===== src/rtl/fpmul_pipe_harness.sv =====
// Handshaked, STAGES-deep result pipeline around a combinational binary32 multiplier core.
// Optional sticky exception-flag accumulator enabled by defining FPMUL_STICKY_FLAGS_EN.
`ifndef WIDTH
`define WIDTH 32
`endif
`ifndef WCONTROL
`define WCONTROL 2
`endif
`ifndef WFLAG
`define WFLAG 4
`endif

// Binary32 multiply, flush-to-zero for subnormal inputs and tiny results.
// control: 0 nearest-even, 1 toward zero, 2 toward +inf, 3 toward -inf.
// flagout: {invalid, overflow, underflow, inexact}.
module fpmul (
  input  logic [`WIDTH-1:0]    a,
  input  logic [`WIDTH-1:0]    b,
  input  logic [`WCONTROL-1:0] control,
  output logic [`WIDTH-1:0]    out,
  output logic [`WFLAG-1:0]    flagout
);
  logic        sa, sb, sgn;
  logic [7:0]  ea, eb;
  logic [22:0] fa, fb;
  assign {sa, ea, fa} = a;
  assign {sb, eb, fb} = b;
  assign sgn = sa ^ sb;

  logic a_zero, b_zero, a_inf, b_inf, a_nan, b_nan, inv_mul, snan;
  assign a_zero  = (ea == 8'd0);
  assign b_zero  = (eb == 8'd0);
  assign a_inf   = (ea == 8'hFF) && (fa == 23'd0);
  assign b_inf   = (eb == 8'hFF) && (fb == 23'd0);
  assign a_nan   = (ea == 8'hFF) && (fa != 23'd0);
  assign b_nan   = (eb == 8'hFF) && (fb != 23'd0);
  assign inv_mul = (a_inf && b_zero) || (a_zero && b_inf);
  assign snan    = (a_nan && !fa[22]) || (b_nan && !fb[22]);

  logic [47:0] prod;
  assign prod = {1'b1, fa} * {1'b1, fb};

  logic signed [9:0] e_norm, e_fin;
  assign e_norm = $signed({2'b00, ea}) + $signed({2'b00, eb}) - 10'sd127
                + $signed({9'd0, prod[47]});

  logic [22:0] frac;
  logic        guard, sticky, round_up;
  always_comb begin
    if (prod[47]) begin
      frac   = prod[46:24];
      guard  = prod[23];
      sticky = |prod[22:0];
    end else begin
      frac   = prod[45:23];
      guard  = prod[22];
      sticky = |prod[21:0];
    end
    case (control)
      2'd0:    round_up = guard && (sticky || frac[0]);
      2'd2:    round_up = !sgn && (guard || sticky);
      2'd3:    round_up = sgn && (guard || sticky);
      default: round_up = 1'b0;
    endcase
  end

  // A carry out of the fraction leaves it all-zero and bumps the exponent.
  logic [23:0] frac_r;
  logic        ovf_inf;
  assign frac_r  = {1'b0, frac} + {23'd0, round_up};
  assign e_fin   = e_norm + $signed({9'd0, frac_r[23]});
  assign ovf_inf = (control == 2'd0) || (control == 2'd2 && !sgn) || (control == 2'd3 && sgn);

  always_comb begin
    out     = '0;
    flagout = '0;
    if (a_nan || b_nan || inv_mul) begin
      out        = 32'h7FC0_0000;
      flagout[3] = inv_mul || snan;
    end else if (a_inf || b_inf) begin
      out = {sgn, 8'hFF, 23'd0};
    end else if (a_zero || b_zero) begin
      out = {sgn, 31'd0};
    end else if (e_fin >= 10'sd255) begin
      flagout[2] = 1'b1;
      flagout[0] = 1'b1;
      out        = ovf_inf ? {sgn, 8'hFF, 23'd0} : {sgn, 8'hFE, 23'h7F_FFFF};
    end else if (e_fin <= 10'sd0) begin
      flagout[1] = 1'b1;
      flagout[0] = 1'b1;
      out        = {sgn, 31'd0};
    end else begin
      flagout[0] = guard || sticky;
      out        = {sgn, e_fin[7:0], frac_r[22:0]};
    end
  end
endmodule

module fpmul_pipe_harness #(
  parameter int WIDTH  = `WIDTH,
  parameter int WCTRL  = `WCONTROL,
  parameter int WFLG   = `WFLAG,
  parameter int STAGES = 1,
  parameter int CNTW   = 16
) (
  input  logic             clk,
  input  logic             reset,
  input  logic             in_valid,
  output logic             in_ready,
  input  logic [WIDTH-1:0] a,
  input  logic [WIDTH-1:0] b,
  input  logic [WCTRL-1:0] control,
  output logic             out_valid,
  input  logic             out_ready,
  output logic [WIDTH-1:0] out,
  output logic [WFLG-1:0]  flagout,
  output logic             busy,
  output logic [CNTW-1:0]  txn_count
`ifdef FPMUL_STICKY_FLAGS_EN
  ,
  input  logic             sticky_clr,
  output logic [WFLG-1:0]  sticky_flags
`endif
);
  // vld_pipe[0] is the input register, vld_pipe[STAGES] the output register.
  logic [STAGES:0]            vld_pipe;
  logic [WIDTH-1:0]           a_q, b_q;
  logic [WCTRL-1:0]           ctl_q;
  logic [STAGES:1][WIDTH-1:0] prod_pipe;
  logic [STAGES:1][WFLG-1:0]  flg_pipe;
  logic [WIDTH-1:0]           core_out;
  logic [WFLG-1:0]            core_flg;
  logic                       advance, handoff;

  fpmul u_core (.a(a_q), .b(b_q), .control(ctl_q), .out(core_out), .flagout(core_flg));

  // Whole-pipe stall: nothing moves while the output beat waits.
  assign advance   = !(vld_pipe[STAGES] && !out_ready);
  assign handoff   = vld_pipe[STAGES] && out_ready;
  assign in_ready  = advance;
  assign out_valid = vld_pipe[STAGES];
  assign out       = prod_pipe[STAGES];
  assign flagout   = flg_pipe[STAGES];
  assign busy      = |vld_pipe;

  always_ff @(posedge clk) begin
    if (reset) begin
      vld_pipe  <= '0;
      a_q       <= '0;
      b_q       <= '0;
      ctl_q     <= '0;
      prod_pipe <= '0;
      flg_pipe  <= '0;
      txn_count <= '0;
    end else begin
      if (advance) begin
        vld_pipe <= {vld_pipe[STAGES-1:0], in_valid};
        if (in_valid) begin
          a_q   <= a;
          b_q   <= b;
          ctl_q <= control;
        end
        prod_pipe[1] <= core_out;
        flg_pipe[1]  <= core_flg;
        for (int i = 2; i <= STAGES; i++) begin
          prod_pipe[i] <= prod_pipe[i-1];
          flg_pipe[i]  <= flg_pipe[i-1];
        end
      end
      if (handoff) txn_count <= txn_count + CNTW'(1);
    end
  end

`ifdef FPMUL_STICKY_FLAGS_EN
  // A clear coinciding with a handoff keeps that beat's flags.
  always_ff @(posedge clk) begin
    if (reset)           sticky_flags <= '0;
    else if (sticky_clr) sticky_flags <= handoff ? flagout : '0;
    else if (handoff)    sticky_flags <= sticky_flags | flagout;
  end
`endif
endmodule


===== config.mk =====
export PLATFORM = asap7
export DESIGN_NAME = fpmul_pipe_harness
export DESIGN_NICKNAME = d
export VERILOG_FILES = /design/src/rtl/fpmul_pipe_harness.sv
export SDC_FILE = /design/constraint.sdc
export NUM_CORES = 2
export LEC_CHECK = 0
export BUFFER_PORTS_ARGS = -buffer_cell BUFx4_ASAP7_75t_R
export CAP_MARGIN = 10
export CORE_MARGIN = 0.75
export CORE_UTILIZATION = 23
export CORNER = BC
export DETAILED_ROUTE_END_ITERATION = 7
export PLACE_DENSITY = 0.49
export SLEW_MARGIN = 40
export SYNTH_ARGS = -nofsm -noshare
export SYNTH_HDL_FRONTEND = slang
export SYNTH_HIERARCHICAL = 1
export SYNTH_MINIMUM_KEEP_SIZE = 0
export SYNTH_SLANG_ARGS = --single-unit

===== constraint.sdc =====
# times in ps, capacitances in fF
create_clock -name clk -period 1690 [get_ports clk]
set_input_delay 84.5 -clock clk [delete_from_list [all_inputs] [get_ports clk]]
set_output_delay 84.5 -clock clk [all_outputs]
set_load 1 [all_outputs]

After elaboration in Yosys (flattened, before gate mapping)

Cells that the tools add are included.

Bits in registers: 120
Logic and storage cells: 83

Multiply operators: 1
$add $sub $neg: 6
$lt $le $gt $ge: 2
Multiplexer cells: 19
Bitwise logic cells: 2
Reduce and logical (&&, ||, !) cells: 42
Equality and inequality tests: 4

Operators by type and width:

| kind                                                  | number |
|---|---|
| two-way mux 31 bit                                    | 4 |
| multiplier 24 x 24 -> 48 bit                          | 1 |
| zero test 23 bit                                      | 2 |
| nonzero test 23 bit                                   | 2 |
| two-way mux 32 bit                                    | 1 |
| adder 23 x 1 -> 24 bit                                | 1 |
| two-way mux 24 bit                                    | 1 |
| two-way mux 23 bit                                    | 1 |
| OR reduction 23 bit                                   | 1 |
| OR reduction 22 bit                                   | 1 |
| adder 10 x 2 -> 10 bit                                | 2 |
| adder 16 x 1 -> 16 bit (second input constant)        | 1 |
| == test 8 bit (second input constant)                 | 2 |
| zero test 8 bit                                       | 2 |
| logical AND 1 bit                                     | 15 |
| logical OR 1 bit                                      | 11 |
| >= comparator 10 x 9 -> 1 bit (second input constant) | 1 |
| <= comparator 10 x 1 -> 1 bit (second input constant) | 1 |
| subtractor 10 x 8 -> 10 bit (second input constant)   | 1 |
| adder 8 x 8 -> 9 bit                                  | 1 |
| two-way mux 3 bit                                     | 3 |
| two-way mux 1 bit                                     | 8 |
| zero test 1 bit                                       | 5 |
| == test 2 bit (second input constant)                 | 2 |
| 6 further kinds                                       | 6 |

Depth between registers and ports, before layout

Depth in word-level cells: 14
Mapped depth: 54
Gate-level depth less buffers: 47

By module

Netlist, hierarchy kept.

By module, submodules not included:

| module             | area each (µm²) | cells an instance | instances |
|---|---|---|---|
| fpmul              | 307.084         | 2,934             | 1 |
| fpmul_pipe_harness | 71.981          | 559               | 1 |

Least setup slack after synthesis

No wires, ideal clock.

Kind: reg2reg
From: register a_q[22]
To: register prod_pipe (netlist bit out[10])
Setup time: 10.1 ps
Period minus slack after synthesis: 1,250.5 ps
Cell stages (with the launch flop): 52
Arrival time: 1,240.4 ps
Required time: 1,679.9 ps
Slack: 439.5 ps
Buffers on the path: 7
Cell sequence: DFFHQNx1 INVx1 BUFx6f BUFx2 BUFx2 BUFx2 BUFx2 AND2x2 FAx1 FAx1 INVx1 FAx1 FAx1 INVx1 FAx1 INVx1 FAx1 INVx1 (+16 left out) FAx1 INVx1 AO32x1 OA21x2 OR3x1 OR2x2 OA21x2 OAI22x1 AO32x1 AOI21x1 AND3x1 AND4x1 INVx1 AND4x1 BUFx2 AO21x1 OR2x2 OA211x2

Word-level cells in the longest chain between the ends: 14
Elaborated cells between the ends (all ways): 30
Classes of those cells: 3 x add/sub; 1 x mul; 2 x order compare; 9 x mux; 15 x reduce/logical

RTL lines:

| element                                     | RTL line   | text |
|---|---|---|
| start, declared                             | 127        | `logic [WIDTH-1:0] a_q, b_q;` |
| start signal, assigned                      | 149        | `a_q <= '0;` |
| start signal, assigned                      | 159        | `a_q <= a;` |
| multiplier 24 x 24 -> 48 bit                | 41         | `assign prod = {1'b1, fa} * {1'b1, fb};` |
| OR reduction 23 bit                         | 53         | `sticky = \|prod[22:0];` |
| two-way mux 1 bit                           | 50         | `if (prod[47]) begin` |
| logical OR 1 bit, on equally long branches  | 61, 62, 60 |  |
| logical AND 1 bit, on equally long branches | 62, 60, 61 |  |
| one-hot mux 1 bit (3 select lines)          | 59         | `case (control)` |
| adder 23 x 1 -> 24 bit                      | 70         | `assign frac_r = {1'b0, frac} + {23'd0, round_up};` |
| adder 10 x 2 -> 10 bit                      | 71         | `assign e_fin = e_norm + $signed({9'd0, frac_r[23]});` |
| <= comparator 10 x 1 -> 1 bit               | 88         | `end else if (e_fin <= 10'sd0) begin` |
| two-way mux 31 bit                          | 88         |  |
| two-way mux 31 bit                          | 84         | `end else if (e_fin >= 10'sd255) begin` |
| two-way mux 31 bit                          | 82         | `end else if (a_zero \|\| b_zero) begin` |
| two-way mux 31 bit                          | 80         | `end else if (a_inf \|\| b_inf) begin` |
| two-way mux 32 bit *                        | 77         | `if (a_nan \|\| b_nan \|\| inv_mul) begin` |
| net core_out[10]                            | 131        | `logic [WIDTH-1:0] core_out;` |
| end signal, assigned by index               | 166        | `prod_pipe[i] <= prod_pipe[i-1];` |
| end, declared                               | 129        | `logic [STAGES:1][WIDTH-1:0] prod_pipe;` |

The timed path passes the listed nets; every way through them passes the cells marked *.
A chain may end at the register's enable or synchronous reset.

Worst setup path after layout

From: register b_q[3]
To: register prod_pipe (netlist bit out[22])

Word-level cells in the longest chain between the ends: 14
Elaborated cells between the ends (all ways): 31
Classes of those cells: 3 x add/sub; 1 x mul; 2 x order compare; 9 x mux; 16 x reduce/logical

RTL lines:

| element                                                    | RTL line   | text |
|---|---|---|
| start, declared                                            | 127        |  |
| start signal, assigned                                     | 150        | `b_q <= '0;` |
| start signal, assigned                                     | 160        | `b_q <= b;` |
| multiplier 24 x 24 -> 48 bit                               | 41         |  |
| OR reduction 23 bit or OR reduction 22 bit (tied branches) | 53, 57     |  |
| two-way mux 1 bit                                          | 50         |  |
| logical OR 1 bit, on equally long branches                 | 61, 62, 60 |  |
| logical AND 1 bit, on equally long branches                | 62, 60, 61 |  |
| one-hot mux 1 bit (3 select lines)                         | 59         |  |
| adder 23 x 1 -> 24 bit                                     | 70         |  |
| adder 10 x 2 -> 10 bit                                     | 71         |  |
| <= comparator 10 x 1 -> 1 bit                              | 88         |  |
| two-way mux 31 bit                                         | 88         |  |
| two-way mux 31 bit                                         | 84         |  |
| two-way mux 31 bit                                         | 82         |  |
| two-way mux 31 bit                                         | 80         |  |
| two-way mux 32 bit *                                       | 77         |  |
| net core_out[22]                                           | 131        |  |

Marks and branches as above.

==> metrics.md <==
| Metric | Value |
|---|---|
| Status | finished, final reports clean |
| Final setup viols | 0 |
| Final antenna-violating net count | 0 |
| Worst Path Required | 1741 ps |
| Synth Register Bits | 120 |
| Post-Syn Nets | about 4.0k |
| Mapped Cells | roughly 3.5k |
| Crit path time final | 1356 ps |
| Vias/cell | between 6 and 7 |
| Die H | ~42 um |
| Most used cell, CP | INVx1 |
| Slew margin rel. | 42.6% |
| Pwr dens | approximately 4400 nW/um^2 |
| Post-Route Setup TNS | 0 ps |
| Rows | 150 |
| Final Hold Vio Count | 0 |
| Final WL | 9.27 mm |
| # nets final | just over 4k |
| First-pass iteration count of the detailed router | 4 |
| Syn Std Cell Area | 379 um^2 |
| P&R area growth vs syn | 6.75% |
| Num Clock Sinks | 120 |
| Worst-Skew Late Latency | roughly 63 ps |
| First-pass GRT wire length | between 10 and 15 mm |
| Library cells used by synthesis | 50 |
| Leakage | just over 300 nW |
| Max FO, Critical Path | 27 |
| Seq/Total Area, Yosys | 9.23% |
| Postcts setup bufs | 0 |
| H-tree levels | 4 |
| Ys async rst share | 0% |
| CP peak stage delay | approximately 78 ps |
| Max stage delay cell, worst path | FAx1 |
| Setup Skew | about 8.7 ps |
| Starting Density | approximately 23% |
| Drt wl/cell | 2.38 um |
| Worst-Margin Slew | 184 ps |
| Port bufs | 124 |
| Clk root buf | BUFx8 |
| Unrepaired setup endpoints after global routing | false |
| Post-DP HPWL | 7.43 mm |
| Hold Path Class | primary input to flop |
| CP top delay family | simple AND/OR/NAND/NOR gates |
| Gr usage total | 6.42% |
| Critical path depth | 46 |
| Largest net degree at the start of global routing | 70 |
| Dominant cells by area after synthesis | FAx1, AND2x2, INVx1 |
| Share of layout cells above drive strength 1 | 38.0% |
| 1st-iter DRT viols | 568 |
| Avg Cell Area, Syn | 0.109 um^2 |
| Clock Path Buffers | 2 |
| Ports | 125 |
| Hold Worst Slack | about 39 ps |
| DRC | 0 |
| Critical Path End Type | flop |
| Total number of vias | around 26k |
| WP data arrival | 1407 ps |
| Area share of the largest cell type after synthesis | between 20% and 30% |
| Area leader, netlist | FAx1 |
| N_diodes | 0 |
| Highest clock rate | 738 MHz |
| Final period util | 80.2% |
| Critical setup path kind | flop to flop |
| R2R cell count | 46 |
| YS warnings | 33 |
| RD Place Congestion | 0.566 |
| Max-slew violations | 0 |
| Most frequent cells in the layout | INVx1, AND2x2, FAx1, AO21x1, NAND2x1 |
| Filler Cell Count | 7,357 |
| TritonCTS clock tree | built |
| Most used flip-flop cell after synthesis | DFFHQNx1 |
| Post-cts gate resize count | 0 |
| Core area | 1640 um^2 |
| Die width | approximately 42 um |
| CP bufs+invs | 10 |
| Hold_buf cts | 0 |
| Number of global-route vias before repair | 24.9k |
| CTS clk-pin slew, worst paths | 13 ps |
| Peak VDD IR | 2.08 mV |
| GR Overflow Total | 0 |
| Hold Crit Depth | 2 |
| CTS buffer count | 17 |
| Most common cell after layout, fill and taps aside | INVx1 |
| Die area | 1770 um^2 |
| CP Launch Type | flop |
| Max cap viols | 0 |
logic make-up after synthesis:
family	share of synthesized area (%)
buffers and inverters	14.4
AOI/OAI and AO/OA	13.5
and+or+nand+nor	25.1
adders and majority gates	26.8
xor gates and xnor gates	10.9
DFF	9.23
per-stage QoR:
step           utilization, %  power, mW  cells  setup WS [ps]  cell area [um^2]
2_1_floorplan               -       1.43   3493            440               379
3_3_place_gp             23.7       1.58   3823            339               390
3_5_place_dp             23.8       1.58   3833            331               392
4_1_cts                  24.4       1.77   3865            342               401
5_1_grt                  24.6       1.84   3890            276               405
6_report                 24.6       1.77   3890            334               405
worst register-to-register path: cells and delay by family (launching register included):
kind                     cells  stage delay [ps]
XOR/XNOR                     1               42
adder cells (fa/ha/maj)      9              341
buffers and inverters       10              184
flip-flops                   1               36
AND/OR/NAND/NOR             12              440
AO/OA/AOI/OAI               14              303
flip-flops by register name, indices dropped and copies added, names as in the netlist:
register / cells
vld_pipe: 2
flagout: 4
a_q: 32
out: 32
ctl_q: 2
txn_count: 16
b_q: 32
power by group:
part           leakage [nW]  switching (mW)  internal (mW)
registers              19.4         0.00327          0.125
clock network          8.10          0.0716          0.122
logic                   280           0.744          0.699
total                   307           0.819          0.946
path summary, 6_finish.rpt:
check	to	startpoint	slack (ps)
worst max-delay path	out[22]	b_q[3]	334
worst max register to register	out[22]	b_q[3]	334
worst min register to register	vld_pipe[1]	vld_pipe[0]	40
worst min-delay path	txn_count[11]	reset	39
layer usage:
layer | share of wire (%) | GRT usage (%) | routed length, um | vias to the layer above
M7 | 0 | 0 | 0 | -
M6 | 0 | 0 | 0 | 0
M5 | 0.83 | 0.562 | 77 | 0
M4 | 8.6 | 1.52 | 799 | 83
M3 | 49 | 13.2 | 4570 | 1253
M2 | 41 | 15.8 | 3820 | 15600
M1 | - | - | - | 9481
layout make-up:
type	count	area (um^2)	share of cell area [%]
Sequential cell	120	35.0	8.65
Clock inverter	12	2.80	0.692
Multi-Input combinational cell	2266	289	71.5
Tap cell	376	11.0	2.71
Inverter	917	40.2	9.92
Clock buffer	20	6.62	1.64
Timing Repair Buffer	179	19.7	4.88
cells in the mapped netlist, types with 8 or more instances:
cell type / count
NAND3x1: 12
NOR3x1: 18
OR3x1: 58
AND5x1: 8
AO21x1: 159
AO211x2: 8
OR2x2: 95
MAJx2: 44
NOR2x1: 64
OA22x2: 10
OA21x2: 48
AND4x1: 18
FAx1: 470
OR5x1: 18
BUFx2: 175
AO221x1: 10
BUFx6f: 8
INVx1: 915
OR4x1: 23
XOR2x2: 104
OA211x2: 121
NAND2x1: 148
DFFHQNx1: 120
AOI211x1: 8
AND3x1: 55
OAI21x1: 27
XNOR2x2: 147
AOI21x1: 24
AND2x2: 519
(Power assumes the default switching activity.)
